This run uses the ASAP7 PDK with modified .lib files. The gates' delay, capacitance and power values were changed, so the results differ from those of the original ASAP7. The other PDK files (.lef, .gds, wire RC) are unchanged.

## src/rtl/dsm_ctrl_pkg.sv

```systemverilog
// Shared types and constants for the delta-sigma modulator sequencing controller.
package dsm_ctrl_pkg;

   localparam int SAMPLE_W = 20;
   localparam int GAIN_W   = 9;

   typedef logic [SAMPLE_W-1:0] sample_t;

   // +1.0 V in modulator input units
   localparam sample_t VIN_FS = 20'h0_8000;

   // Gain value that passes the clamped sample through unchanged
   localparam int unsigned GAIN_FULL = 256;

   typedef enum logic [2:0] {
      STATE_IDLE      = 3'd0,
      STATE_CLEAR     = 3'd1,
      STATE_RAMP_UP   = 3'd2,
      STATE_RUN       = 3'd3,
      STATE_RAMP_DOWN = 3'd4,
      STATE_RECOVER   = 3'd5
   } dsm_state_e;

   // Plain vector codes for the state register
   localparam logic [2:0] ST_IDLE      = STATE_IDLE;
   localparam logic [2:0] ST_CLEAR     = STATE_CLEAR;
   localparam logic [2:0] ST_RAMP_UP   = STATE_RAMP_UP;
   localparam logic [2:0] ST_RUN       = STATE_RUN;
   localparam logic [2:0] ST_RAMP_DOWN = STATE_RAMP_DOWN;
   localparam logic [2:0] ST_RECOVER   = STATE_RECOVER;

   // States in which the modulator is held in reset and its input is forced to zero
   function automatic logic holds_dsm_reset(input logic [2:0] st);
      return (st == ST_IDLE) || (st == ST_CLEAR) || (st == ST_RECOVER);
   endfunction

   // States in which samples are streamed and the slot counter runs
   function automatic logic is_streaming(input logic [2:0] st);
      return (st == ST_RAMP_UP) || (st == ST_RUN) || (st == ST_RAMP_DOWN);
   endfunction

endpackage

```

## src/rtl/dsm_gain_scale.sv

```systemverilog
// Combinational amplitude clamp followed by gain multiply and shift by 8.
// Gain 256 returns the clamped sample exactly, gain 0 returns zero.
module dsm_gain_scale
   import dsm_ctrl_pkg::*;
#(
   parameter sample_t MAX_AMP = 20'h0_6000
) (
   input  logic [SAMPLE_W-1:0] sample,
   input  logic [GAIN_W-1:0]   gain,
   output logic [SAMPLE_W-1:0] scaled
);

   logic signed [SAMPLE_W-1:0] sample_s;
   logic signed [SAMPLE_W-1:0] limit_pos;
   logic signed [SAMPLE_W-1:0] limit_neg;
   logic signed [SAMPLE_W-1:0] clamped;
   logic signed [28:0]         product;

   // Saturate to +/-MAX_AMP, multiply by the unsigned gain, keep product bits [27:8]
   always_comb begin
      sample_s  = $signed(sample);
      limit_pos = $signed(MAX_AMP);
      limit_neg = -limit_pos;
      if (sample_s > limit_pos) begin
         clamped = limit_pos;
      end else if (sample_s < limit_neg) begin
         clamped = limit_neg;
      end else begin
         clamped = sample_s;
      end
      product = 29'(clamped) * 29'($signed({1'b0, gain}));
      scaled  = 20'(product >>> 8);
   end

endmodule

```

## src/rtl/dsm_ctrl.sv

```systemverilog
// Sequencing controller in front of the 20-bit delta-sigma modulator: streams
// samples at one per OSR clocks, soft-ramps gain on enable/disable, drives the
// modulator reset and restarts the ramp when the pwm output gets stuck.
module dsm_ctrl
   import dsm_ctrl_pkg::*;
#(
   parameter int unsigned OSR         = 64,
   parameter int unsigned CLR_CYCLES  = 8,
   parameter int unsigned STUCK_LIMIT = 64,
   parameter int unsigned RAMP_STEP   = 1,
   parameter sample_t     MAX_AMP     = VIN_FS - (VIN_FS >> 2)
) (
   input  logic                clock,
   input  logic                reset,
   input  logic                enable,
   input  logic                s_valid,
   input  logic [SAMPLE_W-1:0] s_data,
   output logic                s_ready,
   input  logic                pwm,
   output logic                dsm_rst,
   output logic [SAMPLE_W-1:0] dsm_vin,
   output logic [2:0]          state,
   output logic                overload,
   output logic                underrun
);

   localparam int CNT_W = (OSR > 1) ? $clog2(OSR) : 1;
   localparam int CLR_W = (CLR_CYCLES > 1) ? $clog2(CLR_CYCLES + 1) : 1;
   localparam int STK_W = (STUCK_LIMIT > 1) ? $clog2(STUCK_LIMIT + 1) : 1;

   localparam logic [CNT_W-1:0]  CNT_LAST = CNT_W'(OSR - 1);
   localparam logic [CLR_W-1:0]  CLR_LAST = CLR_W'(CLR_CYCLES - 1);
   localparam logic [STK_W-1:0]  STK_LAST = STK_W'(STUCK_LIMIT - 1);
   localparam logic [GAIN_W-1:0] GAIN_MAX = GAIN_W'(GAIN_FULL);

   logic [2:0]          state_q, state_d;
   logic [CNT_W-1:0]    cnt_q, cnt_d;
   logic [CLR_W-1:0]    clr_q, clr_d;
   logic [GAIN_W-1:0]   gain_q, gain_d;
   logic [GAIN_W-1:0]   gain_up, gain_dn;
   logic [31:0]         up_sum;
   logic [SAMPLE_W-1:0] held_q;
   logic [SAMPLE_W-1:0] scaled;
   logic [STK_W-1:0]    stuck_q;
   logic                pwm_prev_q;
   logic                active;
   logic                slot;
   logic                stuck_hit;

   assign active    = is_streaming(state_q);
   assign slot      = active && (cnt_q == CNT_LAST);
   assign stuck_hit = active && (pwm == pwm_prev_q) && (stuck_q == STK_LAST);

   assign s_ready = slot;
   assign dsm_rst = holds_dsm_reset(state_q);
   assign state   = state_q;

   // Saturating gain step values for the next slot edge
   always_comb begin
      up_sum  = 32'(gain_q) + 32'(RAMP_STEP);
      gain_up = (up_sum >= 32'(GAIN_FULL)) ? GAIN_MAX : up_sum[GAIN_W-1:0];
      gain_dn = (32'(gain_q) <= 32'(RAMP_STEP)) ? '0 : gain_q - GAIN_W'(RAMP_STEP);
   end

   // Next-state, slot counter, clear-phase counter and gain
   always_comb begin
      state_d = state_q;
      gain_d  = gain_q;
      clr_d   = '0;
      cnt_d   = slot ? '0 : cnt_q + CNT_W'(1);
      case (state_q)
         ST_IDLE: begin
            gain_d = '0;
            cnt_d  = '0;
            if (enable) begin
               state_d = ST_CLEAR;
            end
         end
         ST_CLEAR: begin
            gain_d = '0;
            cnt_d  = '0;
            if (!enable) begin
               state_d = ST_IDLE;
            end else if (clr_q == CLR_LAST) begin
               state_d = ST_RAMP_UP;
            end else begin
               clr_d = clr_q + CLR_W'(1);
            end
         end
         ST_RAMP_UP, ST_RUN: begin
            if (stuck_hit) begin
               state_d = ST_RECOVER;
               gain_d  = '0;
               cnt_d   = '0;
            end else if (!enable) begin
               state_d = ST_RAMP_DOWN;
               cnt_d   = '0;
            end else if (slot && (state_q == ST_RAMP_UP)) begin
               gain_d = gain_up;
               if (gain_up == GAIN_MAX) begin
                  state_d = ST_RUN;
                  cnt_d   = '0;
               end
            end
         end
         ST_RAMP_DOWN: begin
            if (stuck_hit) begin
               state_d = ST_RECOVER;
               gain_d  = '0;
               cnt_d   = '0;
            end else if (enable) begin
               state_d = ST_RAMP_UP;
               cnt_d   = '0;
            end else if (slot) begin
               gain_d = gain_dn;
               if (gain_dn == '0) begin
                  state_d = ST_IDLE;
                  cnt_d   = '0;
               end
            end
         end
         ST_RECOVER: begin
            gain_d = '0;
            cnt_d  = '0;
            if (clr_q == CLR_LAST) begin
               state_d = enable ? ST_RAMP_UP : ST_IDLE;
            end else begin
               clr_d = clr_q + CLR_W'(1);
            end
         end
         default: begin
            state_d = ST_IDLE;
            gain_d  = '0;
            cnt_d   = '0;
         end
      endcase
   end

   // FSM, counters and gain registers
   always_ff @(posedge clock or negedge reset) begin
      if (!reset) begin
         state_q <= ST_IDLE;
         cnt_q   <= '0;
         clr_q   <= '0;
         gain_q  <= '0;
      end else begin
         state_q <= state_d;
         cnt_q   <= cnt_d;
         clr_q   <= clr_d;
         gain_q  <= gain_d;
      end
   end

   // Held sample: loaded on a slot transfer, kept on underrun, cleared while idle
   always_ff @(posedge clock or negedge reset) begin
      if (!reset) begin
         held_q   <= '0;
         underrun <= 1'b0;
      end else begin
         underrun <= slot && !s_valid;
         if (state_q == ST_IDLE) begin
            held_q <= '0;
         end else if (slot && s_valid) begin
            held_q <= s_data;
         end
      end
   end

   // Stuck-loop detector: run length of unchanged pwm while streaming
   always_ff @(posedge clock or negedge reset) begin
      if (!reset) begin
         pwm_prev_q <= 1'b0;
         stuck_q    <= '0;
      end else begin
         pwm_prev_q <= pwm;
         if (!active || stuck_hit) begin
            stuck_q <= '0;
         end else if (pwm == pwm_prev_q) begin
            stuck_q <= stuck_q + STK_W'(1);
         end else begin
            stuck_q <= '0;
         end
      end
   end

   dsm_gain_scale #(
      .MAX_AMP (MAX_AMP)
   ) u_gain_scale (
      .sample (held_q),
      .gain   (gain_q),
      .scaled (scaled)
   );

   // Registered modulator input, zero whenever the modulator is (or is about to be) held in reset
   always_ff @(posedge clock or negedge reset) begin
      if (!reset) begin
         dsm_vin  <= '0;
         overload <= 1'b0;
      end else begin
         dsm_vin  <= (holds_dsm_reset(state_q) || holds_dsm_reset(state_d)) ? '0 : scaled;
         overload <= (state_d == ST_RECOVER) && (state_q != ST_RECOVER);
      end
   end

endmodule

```

## config.mk

```make
export PLATFORM = asap7
export DESIGN_NAME = dsm_ctrl
export DESIGN_NICKNAME = d
export VERILOG_FILES = /design/src/rtl/dsm_ctrl_pkg.sv /design/src/rtl/dsm_gain_scale.sv /design/src/rtl/dsm_ctrl.sv
export SDC_FILE = /design/constraint.sdc
export NUM_CORES = 1
export LEC_CHECK = 0
export ABC_AREA = 1
export ABC_CLOCK_PERIOD_IN_PS = 2140
export BC_NLDM_LIB_FILES = /design/modified/asap7sc7p5t_AO_RVT_FF_nldm_211120.lib /design/modified/asap7sc7p5t_INVBUF_RVT_FF_nldm_220122.lib /design/modified/asap7sc7p5t_OA_RVT_FF_nldm_211120.lib /design/modified/asap7sc7p5t_SIMPLE_RVT_FF_nldm_211120.lib /design/modified/asap7sc7p5t_SEQ_RVT_FF_nldm_220123.lib
export BUFFER_PORTS_ARGS = -buffer_cell BUFx2_ASAP7_75t_R
export CAP_MARGIN = 15
export CELL_PAD_IN_SITES_DETAIL_PLACEMENT = 0
export CELL_PAD_IN_SITES_GLOBAL_PLACEMENT = 1
export CORE_ASPECT_RATIO = 0.7
export CORE_UTILIZATION = 53
export CORNER = BC
export CTS_BUF_LIST = BUFx8_ASAP7_75t_R BUFx16f_ASAP7_75t_R
export CTS_CLUSTER_SIZE = 30
export DETAILED_ROUTE_END_ITERATION = 6
export PLACE_DENSITY = 0.95
export SYNTH_ARGS = -nofsm -noshare
export SYNTH_HDL_FRONTEND = slang
export SYNTH_SLANG_ARGS = --single-unit
```

## constraint.sdc

```tcl
# times in ps, capacitances in fF
create_clock -name clock -period 2140 [get_ports clock]
set_input_delay 535 -clock clock [delete_from_list [all_inputs] [get_ports clock]]
set_output_delay 535 -clock clock [all_outputs]
set_load 1 [all_outputs]
```

## asap7_excerpts/config.mk

```make
# Excerpt of asap7/config.mk
# The design's config.mk overrides what is set with ?=.
export DONT_USE_CELLS          = *x1p*_ASAP7* *xp*_ASAP7*
export DONT_USE_CELLS          += SDF* ICG*
export IO_PLACER_H             ?= M4
export IO_PLACER_V             ?= M5
export PLACE_DENSITY ?= 0.60
export MIN_ROUTING_LAYER       ?= M2
export MIN_CLK_ROUTING_LAYER   ?= M4
export MAX_ROUTING_LAYER       ?= M7
```

## asap7_excerpts/tech.lef

```lef
# Excerpt of asap7/lef/asap7_tech_1x_201209.lef
LAYER M1
  TYPE ROUTING ;
  DIRECTION VERTICAL ;
  PITCH 0.036 ;
  WIDTH 0.018 ;
END M1
LAYER M2
  TYPE ROUTING ;
  DIRECTION HORIZONTAL ;
  WIDTH 0.018 ;
  PITCH 0.045 0.036 ;
END M2
LAYER M3
  TYPE ROUTING ;
  DIRECTION VERTICAL ;
  PITCH 0.036 ;
  WIDTH 0.018 ;
END M3
LAYER M4
  TYPE ROUTING ;
  DIRECTION HORIZONTAL ;
  PITCH 0.048 ;
  WIDTH 0.024 ;
END M4
LAYER M5
  TYPE ROUTING ;
  DIRECTION VERTICAL ;
  PITCH 0.048 ;
  WIDTH 0.024 ;
END M5
LAYER M6
  TYPE ROUTING ;
  DIRECTION HORIZONTAL ;
  PITCH 0.064 ;
  WIDTH 0.032 ;
END M6
LAYER M7
  TYPE ROUTING ;
  DIRECTION VERTICAL ;
  PITCH 0.064 ;
  WIDTH 0.032 ;
  TYPE ROUTING ;
  DIRECTION VERTICAL ;
END M7
# Excerpt of asap7/lef/asap7sc7p5t_28_R_1x_220121a.lef
SITE asap7sc7p5t
  CLASS CORE ;
  SIZE 0.054 BY 0.270 ;
END asap7sc7p5t
```

## asap7_excerpts/setRC.tcl

```tcl
# Excerpt of asap7/setRC.tcl
# kohm/um and fF/um, for estimates until the routed wires are extracted.
set_layer_rc -layer M2 -resistance 4.62311E-02 -capacitance 1.84542E-01
set_layer_rc -layer M3 -resistance 3.63251E-02 -capacitance 1.53955E-01
set_layer_rc -layer M4 -resistance 2.03083E-02 -capacitance 1.89434E-01
set_layer_rc -layer M5 -resistance 1.93005E-02 -capacitance 1.71593E-01
set_layer_rc -layer M6 -resistance 1.18619E-02 -capacitance 1.76146E-01
set_layer_rc -layer M7 -resistance 1.25311E-02 -capacitance 1.47030E-01
set_wire_rc -signal -resistance 3.23151E-02 -capacitance 1.73323E-01
set_wire_rc -clock -resistance 5.13971E-02 -capacitance 1.44549E-01
```

## asap7_excerpts/modified/cells.lib

```liberty
/* Modified .lib (not the original ASAP7 values) */
/* Excerpt of the modified library that the flow read. Cells: for some kinds of gate, the type with
   the most total area after synthesis. Some cells of the worst setup path after layout are
   included. Delay tables are given for some arcs of that path, cut to the rows and columns near its
   slews and loads. Where several tables fit an arc's edges, the slowest sets its delay; tables that
   set no delay on this path are left out. The other tables are samples, cut to their first index
   points. Units and nominal conditions, the same in each file, are given once. Other cells,
   attributes and tables are omitted. */
/* /design/modified/asap7sc7p5t_AO_RVT_FF_nldm_211120.lib (modified) */
library (asap7sc7p5t_AO_RVT_FF_nldm_211120) {
  delay_model : table_lookup;
  capacitive_load_unit (1,ff);
  leakage_power_unit : "1pW";
  time_unit : "1ps";
  voltage_unit : "1V";
  nom_voltage : 0.77;
  lu_table_template (delay_template_7x7_x1) {
    variable_1 : input_net_transition;
    variable_2 : total_output_net_capacitance;
  }
  cell (AO21x1_ASAP7_75t_R) {
    area : 0.08748;
    leakage_power () {
      value : 117.282;
    }
    pin (Y) {
      direction : output;
      function : "(A1 * A2) + (B)";
      timing () {
        related_pin : "B";
        timing_sense : positive_unate;
        timing_type : combinational;
        when : "(!A1 * A2)";
        cell_fall (delay_template_7x7_x1) {
          index_1 ("10, 20, 40, 80, 160");
          index_2 ("0.72, 1.44, 2.88, 5.76, 11.52");
          values ( \
            "25.9221, 29.4395, 35.5272, 46.6824, 68.2663", \
            "29.2848, 32.8371, 38.9615, 50.122, 71.688", \
            "34.4773, 38.1654, 44.4157, 55.6632, 77.3624", \
            "42.2319, 46.0966, 52.5549, 64.0281, 85.799", \
            "54.3711, 58.6014, 65.3414, 76.9743, 98.8184" \
          );
        }
      }
    }
    pin (A1) {
      direction : input;
      capacitance : 0.527007;
    }
    pin (A2) {
      direction : input;
      capacitance : 0.539047;
    }
    pin (B) {
      direction : input;
      capacitance : 0.539294;
    }
  }
}
/* /design/modified/asap7sc7p5t_INVBUF_RVT_FF_nldm_220122.lib (modified) */
library (asap7sc7p5t_INVBUF_RVT_FF_nldm_211120) {
  lu_table_template (delay_template_7x7_x1) {
    variable_1 : input_net_transition;
    variable_2 : total_output_net_capacitance;
  }
  cell (BUFx2_ASAP7_75t_R) {
    area : 0.0729;
    leakage_power () {
      value : 150.473;
    }
    pin (Y) {
      direction : output;
      function : "A";
      timing () {
        related_pin : "A";
        timing_sense : positive_unate;
        timing_type : combinational;
        cell_rise (delay_template_7x7_x1) {
          index_1 ("5, 10, 20");
          index_2 ("1.44, 2.88, 5.76");
          values ( \
            "18.3512, 21.6585, 27.5231", \
            "20.5562, 23.8551, 29.7233", \
            "24.464, 27.7423, 33.5956" \
          );
        }
      }
    }
    pin (A) {
      direction : input;
      capacitance : 0.571272;
    }
  }
  cell (INVx1_ASAP7_75t_R) {
    area : 0.04374;
    leakage_power () {
      value : 60.9923;
    }
    pin (Y) {
      direction : output;
      function : "!A";
      timing () {
        related_pin : "A";
        timing_sense : negative_unate;
        timing_type : combinational;
        cell_fall (delay_template_7x7_x1) {
          index_1 ("10, 20");
          index_2 ("1.44, 2.88");
          values ( \
            "7.77798, 11.1423", \
            "9.957, 14.0717" \
          );
        }
      }
    }
    pin (A) {
      direction : input;
      capacitance : 0.656367;
    }
  }
}
/* /design/modified/asap7sc7p5t_OA_RVT_FF_nldm_211120.lib (modified) */
library (asap7sc7p5t_OA_RVT_FF_nldm_211120) {
  lu_table_template (delay_template_7x7_x1) {
    variable_1 : input_net_transition;
    variable_2 : total_output_net_capacitance;
  }
  cell (OAI21x1_ASAP7_75t_R) {
    area : 0.11664;
    leakage_power () {
      value : 134.615;
    }
    pin (Y) {
      direction : output;
      function : "(!A1 * !A2) + (!B)";
      timing () {
        related_pin : "A2";
        timing_sense : negative_unate;
        timing_type : combinational;
        cell_fall (delay_template_7x7_x1) {
          index_1 ("20, 40");
          index_2 ("1.44, 2.88");
          values ( \
            "10.6619, 14.0344", \
            "12.9968, 16.9876" \
          );
        }
      }
    }
    pin (A1) {
      direction : input;
      capacitance : 1.06572;
    }
    pin (A2) {
      direction : input;
      capacitance : 0.927871;
    }
    pin (B) {
      direction : input;
      capacitance : 1.18585;
    }
  }
}
/* /design/modified/asap7sc7p5t_SIMPLE_RVT_FF_nldm_211120.lib (modified) */
library (asap7sc7p5t_SIMPLE_RVT_FF_nldm_250407) {
  lu_table_template (delay_template_7x7) {
    variable_1 : input_net_transition;
    variable_2 : total_output_net_capacitance;
  }
  power_lut_template (power_template_7x7) {
    variable_1 : input_transition_time;
    variable_2 : total_output_net_capacitance;
  }
  cell (AND2x2_ASAP7_75t_R) {
    area : 0.08748;
    cell_leakage_power : 215.679;
    leakage_power () {
      value : 215.679;
    }
    pin (Y) {
      direction : output;
      function : "(A * B)";
      timing () {
        related_pin : "A";
        timing_sense : positive_unate;
        timing_type : combinational;
        cell_rise (delay_template_7x7) {
          index_1 ("5, 10, 20");
          index_2 ("1.44, 2.88");
          values ( \
            "16.8588, 19.7455", \
            "17.984, 20.868", \
            "19.9923, 22.8916" \
          );
        }
      }
    }
    pin (A) {
      direction : input;
      capacitance : 0.51463;
    }
    pin (B) {
      direction : input;
      capacitance : 0.52508;
    }
  }
  cell (FAx1_ASAP7_75t_R) {
    area : 0.20412;
    cell_leakage_power : 395.57;
    leakage_power () {
      value : 395.57;
    }
    pin (CON) {
      direction : output;
      function : "(!A * !B) + (!A * !CI) + (!B * !CI)";
      timing () {
        related_pin : "CI";
        timing_sense : negative_unate;
        timing_type : combinational;
        when : "(A * !B)";
        cell_fall (delay_template_7x7) {
          index_1 ("5, 10, 20");
          index_2 ("0.72, 1.44, 2.88");
          values ( \
            "16.1541, 20.6232, 29.3688", \
            "18.2847, 22.7887, 31.5756", \
            "22.5574, 27.2037, 36.0146" \
          );
        }
      }
      internal_power () {
        related_pin : "CI";
        rise_power (power_template_7x7) {
          index_1 ("5, 10");
          index_2 ("0.72, 1.44");
          values ( \
            "0.377743, 0.380345", \
            "0.372184, 0.376264" \
          );
        }
      }
    }
    pin (SN) {
      direction : output;
      function : "(A * B * !CI) + (A * !B * CI) + (!A * B * CI) + (!A * !B * !CI)";
    }
    pin (A) {
      direction : input;
      capacitance : 1.87982;
    }
    pin (B) {
      direction : input;
      capacitance : 2.06262;
    }
    pin (CI) {
      direction : input;
      capacitance : 1.51919;
    }
  }
  cell (NAND2x1_ASAP7_75t_R) {
    area : 0.08748;
    cell_leakage_power : 172.334;
    leakage_power () {
      value : 172.334;
    }
    pin (Y) {
      direction : output;
      function : "(!A) + (!B)";
      timing () {
        related_pin : "B";
        timing_sense : negative_unate;
        timing_type : combinational;
        cell_fall (delay_template_7x7) {
          index_1 ("80, 160");
          index_2 ("0.72, 1.44");
          values ( \
            "11.4367, 16.033", \
            "12.2995, 18.489" \
          );
        }
      }
      internal_power () {
        related_pin : "B";
        rise_power (power_template_7x7) {
          index_1 ("5, 10");
          index_2 ("0.72, 1.44");
          values ( \
            "0.173525, 0.189719", \
            "0.158265, 0.172315" \
          );
        }
      }
    }
    pin (A) {
      direction : input;
      capacitance : 0.992662;
    }
    pin (B) {
      direction : input;
      capacitance : 0.994106;
    }
  }
  cell (NOR2x1_ASAP7_75t_R) {
    area : 0.08748;
    cell_leakage_power : 60.5522;
    leakage_power () {
      value : 60.5522;
    }
    pin (Y) {
      direction : output;
      function : "(!A * !B)";
      timing () {
        related_pin : "A";
        timing_sense : negative_unate;
        timing_type : combinational;
        cell_rise (delay_template_7x7) {
          index_1 ("20, 40");
          index_2 ("0.72, 1.44");
          values ( \
            "12.1074, 15.0466", \
            "14.7759, 18.3924" \
          );
        }
      }
    }
    pin (A) {
      direction : input;
      capacitance : 0.99139;
    }
    pin (B) {
      direction : input;
      capacitance : 1.00481;
    }
  }
  cell (OR2x2_ASAP7_75t_R) {
    area : 0.08748;
    pin (Y) {
      direction : output;
      function : "(A) + (B)";
      timing () {
        related_pin : "B";
        timing_sense : positive_unate;
        timing_type : combinational;
        cell_fall (delay_template_7x7) {
          index_1 ("10, 20");
          index_2 ("1.44, 2.88, 5.76");
          values ( \
            "27.2822, 31.0576, 37.371", \
            "31.9471, 35.7015, 42.0294" \
          );
        }
      }
    }
    pin (A) {
      direction : input;
      capacitance : 0.585601;
    }
    pin (B) {
      direction : input;
      capacitance : 0.583483;
    }
  }
  cell (OR3x1_ASAP7_75t_R) {
    area : 0.08748;
    cell_leakage_power : 184.929;
    leakage_power () {
      value : 184.929;
    }
    pin (Y) {
      direction : output;
      function : "(A) + (B) + (C)";
    }
    pin (A) {
      direction : input;
      capacitance : 0.666769;
    }
    pin (B) {
      direction : input;
      capacitance : 0.625451;
    }
    pin (C) {
      direction : input;
      capacitance : 0.659193;
    }
  }
  cell (TIEHIx1_ASAP7_75t_R) {
    area : 0.04374;
    cell_leakage_power : 2.21401;
    leakage_power () {
      value : 2.21401;
    }
    pin (H) {
      direction : output;
      function : "1";
    }
  }
  cell (XOR2x2_ASAP7_75t_R) {
    area : 0.16038;
    cell_leakage_power : 304.4;
    leakage_power () {
      value : 304.4;
    }
    pin (Y) {
      direction : output;
      function : "(A * !B) + (!A * B)";
      timing () {
        related_pin : "B";
        timing_sense : non_unate;
        timing_type : combinational;
        cell_fall (delay_template_7x7) {
          index_1 ("40, 80, 160, 320");
          index_2 ("1.44, 2.88, 5.76");
          values ( \
            "28.0501, 30.866, 35.474", \
            "34.328, 37.2867, 42.0337", \
            "43.7248, 46.9173, 51.8995", \
            "57.9955, 61.5165, 66.9753" \
          );
        }
      }
    }
    pin (A) {
      direction : input;
      capacitance : 1.10537;
    }
    pin (B) {
      direction : input;
      capacitance : 1.20073;
    }
  }
}
/* /design/modified/asap7sc7p5t_SEQ_RVT_FF_nldm_220123.lib (modified) */
library (asap7sc7p5t_SEQ_RVT_FF_nldm_220123) {
  lu_table_template (delay_template_7x7) {
    variable_1 : input_net_transition;
    variable_2 : total_output_net_capacitance;
  }
  power_lut_template (passive_power_template_7x1) {
    variable_1 : input_transition_time;
  }
  cell (DFFASRHQNx1_ASAP7_75t_R) {
    area : 0.37908;
    leakage_power () {
      value : 234.525;
    }
    pin (QN) {
      direction : output;
      function : "IQN";
      timing () {
        related_pin : "CLK";
        timing_sense : non_unate;
        timing_type : rising_edge;
        cell_rise (delay_template_7x7) {
          index_1 ("10, 20");
          index_2 ("11.52, 23.04, 46.08");
          values ( \
            "91.7717, 129.861, 205.147", \
            "95.1252, 133.216, 208.517" \
          );
        }
      }
    }
    pin (CLK) {
      direction : input;
      capacitance : 0.4629;
      internal_power () {
        when : "(!D * !RESETN * !SETN * !QN)";
        rise_power (passive_power_template_7x1) {
          index_1 ("5, 10, 20");
          values ( \
            "0.18732, 0.18461, 0.181984" \
          );
        }
      }
    }
    pin (D) {
      direction : input;
      capacitance : 0.573555;
    }
    pin (RESETN) {
      direction : input;
      capacitance : 0.738676;
    }
    pin (SETN) {
      direction : input;
      capacitance : 1.0713;
    }
    ff (IQN,IQNN) {
      clear : "!SETN";
      clocked_on : "CLK";
      next_state : "!D";
      preset : "!RESETN";
    }
  }
}
```

The following results are with the modified .lib, not the original.
---- Word level (Yosys, flattened, before mapping) ----
Cells that the tools add are included.
word-level totals
  output and inout bits ................... 27
  input bits .............................. 25
  register bits ........................... 72
operators by class
  reductions and logical operators ........ 23
  order comparisons ....................... 4
  equal/unequal tests ..................... 17
  $mul .................................... 1
  muxes and demuxes ....................... 43
  add/subtract/negate cells ............... 5
operators by type and width
  operator              number
  $mux 20               5
  $mux 9                8
  $mux 6                9
  $mux 3                12
  $mul 20x10->28        1
  $gt 20x16->1 const B  1
  $lt 20x16->1 const B  1
  $pmux 9 s2            1
  $ne 3x3->1 const B    5
  $pmux 3 s5            1
  $mux 7                2
  $pmux 6 s2            1
  $add 9x1->10 const B  1
  $ge 10x9->1 const B   1
  $eq 3x3->1 const B    3
  $eq 9x9->1 const B    1
  $le 9x1->1 const B    1
  $logic_not 9->1       1
  $sub 9x1->9 const B   1
  $logic_or 1x1->1      8
  $mux 4                2
  $pmux 4 s2            1
  $add 7x1->7 const B   1
  $eq 7x6->1 const B    1
  other kinds (14)      24

---- Longest topological paths before layout ----
  depth in word-level cells ............... 14
  mapped depth ............................ 33

---- Hierarchy ----
Synthesis repeated with hierarchy kept, for this count alone.
unflattened totals
  cell total of the unflattened synthesis .. 1331
  area, all modules ....................... 150.947 um2
modules (own cells, without submodules)
  module          cells each  area an instance (um2)  instances
  dsm_gain_scale  905         90.002                  1
  dsm_ctrl        426         60.944                  1

---- Worst setup path before layout ----
OpenSTA, ideal clock, no wires.
  path type ............................... input-to-reg
  start point ............................. input port pwm
  end point ............................... register dsm_vin[15]
  library setup time ...................... 18.3 ps
  setup slack ............................. 1317.1 ps
  stages .................................. 13
  arrival ................................. 804.6 ps
  data required time ...................... 2121.7 ps
  cells stage by stage .................... XNOR2x2 > AO21x1 > NOR2x1 > INVx1 > NAND2x1 > AO221x1 > BUFx2 > OR2x2 > AND3x1 > INVx1 > AOI21x1 > OAI21x1 > INVx1
between the ends
  cells in the longest elaborated chain, start to end .. 10
  elaborated cells between the ends (all ways) .. 13
RTL lines
  what                                                  RTL line                         RTL
  from (decl)                                           dsm_ctrl.sv:19                   input logic pwm,
  $eq 1x1->1 *                                          dsm_ctrl.sv:52                   assign stuck_hit = active && (pwm == pwm_prev_q) && (stuck_q == STK_LAST);
  $logic_and 1x1->1 * (2 in series)                     dsm_ctrl.sv:52
  $mux 3, on equally long branches                      dsm_ctrl.sv:107, dsm_ctrl.sv:91
  $pmux 3 s5 *                                          dsm_ctrl.sv:71                   case (state_q)
  via state_d[2]                                        dsm_ctrl.sv:36                   logic [2:0] state_q, state_d;
  $eq 3x1->1 / $logic_not 3->1 (equally long branches)  dsm_ctrl_pkg.sv:34               return (st == ST_IDLE) || (st == ST_CLEAR) || (st == ST_RECOVER);
  $logic_or 1x1->1                                      dsm_ctrl_pkg.sv:34
  $logic_or 1x1->1 *                                    dsm_ctrl_pkg.sv:34
  $logic_or 1x1->1 *                                    dsm_ctrl.sv:200                  dsm_vin <= (holds_dsm_reset(state_q) || holds_dsm_reset(state_d)) ? '0 : scaled;
  $mux 20 *                                             dsm_ctrl.sv:200
  to (signal assigned)                                  dsm_ctrl.sv:200
  to (decl)                                             dsm_ctrl.sv:21                   output logic [SAMPLE_W-1:0] dsm_vin,
The timed path passes the listed nets; every way through them passes the cells marked *.
A chain may end at the register's enable or synchronous reset.

---- Worst setup path after layout ----
  start point ............................. register held_q[19]
  end point ............................... register dsm_vin[18]
between the ends
  cells in the longest elaborated chain, start to end .. 5
  elaborated cells between the ends (all ways) .. 6
RTL lines
  what                    RTL line              RTL
  from (decl)             dsm_ctrl.sv:42        logic [SAMPLE_W-1:0] held_q;
  from (signal assigned)  dsm_ctrl.sv:164       held_q <= s_data;
  $lt 20x16->1            dsm_gain_scale.sv:26  end else if (sample_s < limit_neg) begin
  $mux 20                 dsm_gain_scale.sv:26
  $mux 20 *               dsm_gain_scale.sv:24  if (sample_s > limit_pos) begin
  $mul 20x10->28 *        dsm_gain_scale.sv:31  product = 29'(clamped) * 29'($signed({1'b0, gain}));
  $mux 20 *               dsm_ctrl.sv:200
Mark *: on every way between the ends. The rest lies on a longest branch, timed or not.

---- Cells and area after synthesis, for the excerpt's cell types ----
cells by type
  cell type         number  area (um2)
  DFFASRHQNx1       72      27.294
  FAx1              105     21.433
  NAND2x1           197     17.234
  INVx1             381     16.665
  XOR2x2            64      10.264
  NOR2x1            89      7.786
  OAI21x1           48      5.599
  AND2x2            54      4.724
  AO21x1            50      4.374
  BUFx2             53      3.864
  OR3x1             10      0.875
  OR2x2             9       0.787
  TIEHIx1           1       0.044
  other types (28)  161     19.114
  all cells         1294    140.055

---- Slew, load and delay along the final worst setup path ----
Extracted parasitics: loads include the wires, and delays are computed at the effective capacitance, not at the whole load.
launch
  path type ............................... reg-to-reg
  launch clock arrival .................... 61.5 ps
arc by arc
  cell type         arc        transitions   wire delay to the input (ps)  input slew (ps)  load (fF)  cell delay (ps)
  DFFASRHQNx1       CLK to QN  rise to rise  0.0                           17.0             13.74      100.1
  NAND2x1           B to Y     rise to fall  0.7                           114.8            1.01       13.9
  NOR2x1            A to Y     fall to rise  0.0                           24.4             1.32       15.2
  NAND3x1           B to Y     rise to fall  0.1                           16.9             1.00       9.7
  OAI21x1           A2 to Y    fall to rise  0.1                           12.8             17.45      53.8
  INVx2             A to Y     rise to fall  0.3                           114.8            7.01       28.4
  AO21x1            B to Y     fall to fall  0.3                           40.1             9.27       67.2
  NAND2x1           B to Y     fall to rise  2.6                           84.6             2.10       29.5
  FAx1              B to CON   rise to fall  0.1                           41.7             2.59       44.6
  FAx1              CON to SN  fall to rise  0.0                           56.3             1.74       37.3
  FAx1              CI to SN   rise to fall  0.2                           63.8             0.76       60.1
  INVx1             A to Y     fall to rise  0.1                           42.5             2.30       18.9
  [... 3 more ...]  -          -             -                             -                -          -
  INVx1             A to Y     fall to rise  0.0                           31.5             1.65       14.2
  FAx1              CI to CON  rise to fall  0.2                           17.6             2.17       30.6
  FAx1              CON to SN  fall to rise  0.0                           81.5             2.36       49.8
  XOR2x2            B to Y     rise to fall  0.2                           115.6            3.91       43.2
  AO21x1            A1 to Y    fall to fall  0.1                           18.6             1.58       33.4
  AO21x1            B to Y     fall to fall  0.2                           19.2             1.25       31.6
  OR2x2             B to Y     fall to fall  0.1                           15.9             1.21       29.4
  OAI21x1           A1 to Y    fall to rise  0.1                           11.5             3.35       17.1
  OAI21x1           A2 to Y    rise to fall  0.3                           26.7             2.07       13.0
  NAND2x1           B to Y     fall to rise  0.1                           17.0             0.67       10.0
  INVx1             A to Y     rise to fall  0.0                           11.0             1.99       9.2
  NOR2x2            A to Y     fall to rise  0.2                           12.5             0.69       9.2
at the end point
  arrival ................................. 941.0 ps
  data required time ...................... 2183.8 ps
  setup slack ............................. 1242.7 ps

The following results are with the modified .lib, not the original.
==> summary.txt <==
Outcome
  – Status: finished, final reports clean

Place
  – Final Wtd Congestion: 0.5715
  – Placed wire-length estimate: roughly 1.9 mm
  – Placed inst area: ~150 um2
  – Port Buffer Count: 51

Timing
  – Fmax: about 1.1 GHz
  – Final setup fails: 0
  – Setup TNS: 0 ps
  – Final period utilization: about two fifths
  – Endpoints failing hold: 0
  – Worst-Margin Slew: 245.1 ps
  – Pins over their slew limit: 0
  – Clock skew: roughly 4.4 ps
  – Period minus WS final: 897.3 ps
  – RSZ-0062 raised after global routing: no
  – Slew HR: between 20% and 30%

Global routing
  – First-pass GRT wire length: 3.955 mm
  – Vias in the first global route: approximately 8800
  – Overflow after GRT: 0
  – Pin count of the biggest net entering global routing: between 50 and 60
  – GR Util All Layers: 8.842%

Die
  – Core area: 261.7 um2
  – IO Pins: between 50 and 60
  – Initial Util: between 50% and 60%
  – Die W: 21.43 um
  – Die Y: 15.60 um
  – Die Area: around 330 um2
  – FP Rows: 50

Clocking
  – Worst skew pair latency: approximately 62 ps
  – Root buffer cell: BUFx8
  – Sink Count: 72
  – CTS resizes: 0
  – TritonCTS Buffers: 9
  – CTS tree: done
  – Hold buffers post-CTS: 0
  – Clock buffer depth: 2
  – Htree depth: 3
  – Setup bufs post-CTS: 0
  – Clock-pin slew on the worst setup and hold paths: 17 ps

Synth
  – Syn_area_per_cell: approximately 0.11 um2
  – Yosys warning count: 1
  – Top-area cell type share of the netlist area: between 10% and 20%
  – Mapped Cells: approximately 1300
  – Cell taking the most area after synthesis: DFFASRHQNx1
  – Netlist Area Pre-Place: 140.1 um2
  – Post-synthesis cell type count: 41
  – Synthesized flop and latch total: between 70 and 80
  – Top post-synthesis cells by area: DFFASRHQNx1 19%, FAx1 15%, NAND2x1 12%
  – Sequential share of the synthesized area: between 10% and 20%

Finish
  – Final instance area: about 150 um2
  – ANT cells: 0
  – Share of layout cells above drive strength 1: a little under a fifth
  – Most common cell after layout, fill and taps aside: INVx1
  – Commonest non-fill, non-tap cells in the layout: 381 x INVx1, 197 x NAND2x1, 105 x FAx1
  – Area delta synth->final: 5.726%
  – Nets: roughly 1500

Critical path
  – Critical Path Sink Type: flip-flop
  – Crit path cell chain: NAND2x1 -> NOR2x1 -> NAND3x1 -> OAI21x1 -> INVx2 -> AO21x1 -> NAND2x1 -> FAx1 -> FAx1 -> INVx1 -> FAx1 -> INVx1 -> FAx1 -> INVx1 -> FAx1 -> XOR2x2 -> AO21x1 -> AO21x1 -> OR2x2 -> OAI21x1 -> OAI21x1 -> NAND2x1 -> INVx1 -> NOR2x2
  – Reg-to-reg slack, setup: 1243 ps
  – Crit Path Max Fanout: 11
  – R2R Path Start: held_q[19]
  – Critical path arrival: between 900 and 1000 ps
  – Slowest cell on the critical path: DFFASRHQNx1
  – R2R cell count: 24
  – Family with the most delay on the worst path: adder cells
  – Setup CP Type: flip-flop to flip-flop
  – Startpoint Class: flip-flop
  – Cell mode on critical path: FAx1
  – Crit path buf inv count: 5
  – Worst r2r dst: dsm_vin[18]
  – Crit path largest cell delay: around 100 ps
  – Worst endpoint required time: 2184 ps

Worst hold path
  – Worst hold start: clr_q[3]
  – Worst Hold Depth: 1
  – HP Class: flip-flop to flip-flop
  – Worst Hold End: clr_q[3]

Power
  – Net Sw Frac: 36.95%
  – P_leak: 196.3 nW
  – Pwr dens: between 400 and 500 nW/um2
  – Switching power: 0.02371 mW
  – Reg power frac: between 20% and 30%
  – Maximum VDD drop: 424.0 uV
  – Int Power: between 0.04 and 0.05 mW
  – Clk pwr share: roughly two thirds
  – Comb pwr share: under 10%

Detailed routing
  – Initial DRC count: about 240
  – Via count: slightly above 9000
  – Via density: just over 6
  – Post-DRT Antenna Nets: 0
  – Remaining DRCs: 0
  – Wire per inst: 1.555 um
  – Routed WL: roughly 2.3 mm
  – DRT Pass-1 Iters: 4

Job
  – Maxcap violations: 0
==> metal layers <==
metal | GRT usage [%] | vias to the layer above | wire length, um
M7 | 0 | - | 0
M6 | 0 | 0 | 0
M5 | 1.029 | 0 | 21
M4 | 2.620 | 20 | 275
M3 | 16.43 | 466 | 1050
M2 | 23.24 | 5085 | 949
M1 | - | 3612 | -
==> layout make-up <==
| cell class | instances | area, um2 |
|---|---|---|
| clock buffers | 11 | 2.070 |
| clock inverters | 5 | 0.5978 |
| fillers | 1497 | 113.6 |
| inverters | 396 | 17.63 |
| multi-input cells | 768 | 90.61 |
| flip-flops and latches | 72 | 27.29 |
| well taps | 100 | 2.916 |
| tie cells | 72 | 3.149 |
| repair buffers | 52 | 3.805 |
==> registers in the layout (all words and copies together) (netlist names) <==
register    cells
dsm_vin        20
state           3
pwm_prev_q      1
overload        1
stuck_q         7
cnt_q           6
clr_q           4
gain_q          9
held_q         20
underrun        1
==> how the worst max path moves through the flow <==
stage                     startpoint          end  slack [ps]  cells after the start
after global placement           pwm  dsm_vin[15]        1221                     13
final                     held_q[19]  dsm_vin[18]        1243                     24
after CTS                 held_q[19]  dsm_vin[18]        1241                     24
after global routing      held_q[19]  dsm_vin[18]        1201                     24
after detailed placement         pwm  dsm_vin[15]        1212                     13
after floorplan                  pwm  dsm_vin[15]        1317                     13
==> logic make-up (layout without fill, tap and decap cells) <==
family	after synthesis	after routing	share of synthesized area, %
simple gates	422	422	27.89
other cells	1	72	0.03123
buf+inv	453	464	15.78
xor+xnor	75	75	8.599
flops	72	72	19.49
fa+ha+maj	111	111	15.87
compound gates	160	160	12.35
==> per-stage QoR <==
stage	setup WS [ps]	util, %	cells	power [mW]	hold slack, ps
6_report	1243	56.58	1476	0.06417	51.60
5_1_grt	1201	56.58	1476	0.06700	52.41
4_1_cts	1241	56.58	1476	0.06492	51.49
3_5_place_dp	1212	55.56	1460	0.02164	50.69
3_3_place_gp	1221	55.56	1460	0.02162	50.21
2_1_floorplan	1317	-	1365	0.01965	48.40
==> worst reg2reg max path: stages (launching register included) <==
cell and delay [ps]:
DFFASRHQNx1 100, NAND2x1 15, NOR2x1 15, NAND3x1 10, OAI21x1 54, INVx2 29
AO21x1 67, NAND2x1 32, FAx1 82, FAx1 60, INVx1 19, FAx1 46
INVx1 14, FAx1 44, INVx1 14, FAx1 81, XOR2x2 43, AO21x1 33
AO21x1 32, OR2x2 29, OAI21x1 17, OAI21x1 13, NAND2x1 10, INVx1 9
NOR2x2 9
==> Yosys cell counts (all sizes together) <==
cell         n
OAI21       48
AO221        3
AND4         1
OA211        1
AO32        30
OA21        11
OAI22        3
AOI21        7
DFFASRHQN   72
NAND3       10
AND2        55
AND3        29
XOR2        65
OR2          9
BUF         57
AO22         6
NOR3         1
FA         105
TIEHI        1
AND5         3
AO21        51
MAJ          6
XNOR2       10
OR3         10
OR4          3
NOR2        95
INV        396
NAND2      206
==> power groups by stage <==
stage	clock (mW)	combinational [mW]	sequential [mW]
6_report	0.0429	0.00522	0.0160
5_1_grt	0.0454	0.00561	0.0160
4_1_cts	0.0437	0.00517	0.0160
3_5_place_dp	0	0.00516	0.0165
3_3_place_gp	0	0.00514	0.0165
2_1_floorplan	0	0.00322	0.0164
(Power assumes the default switching activity.)
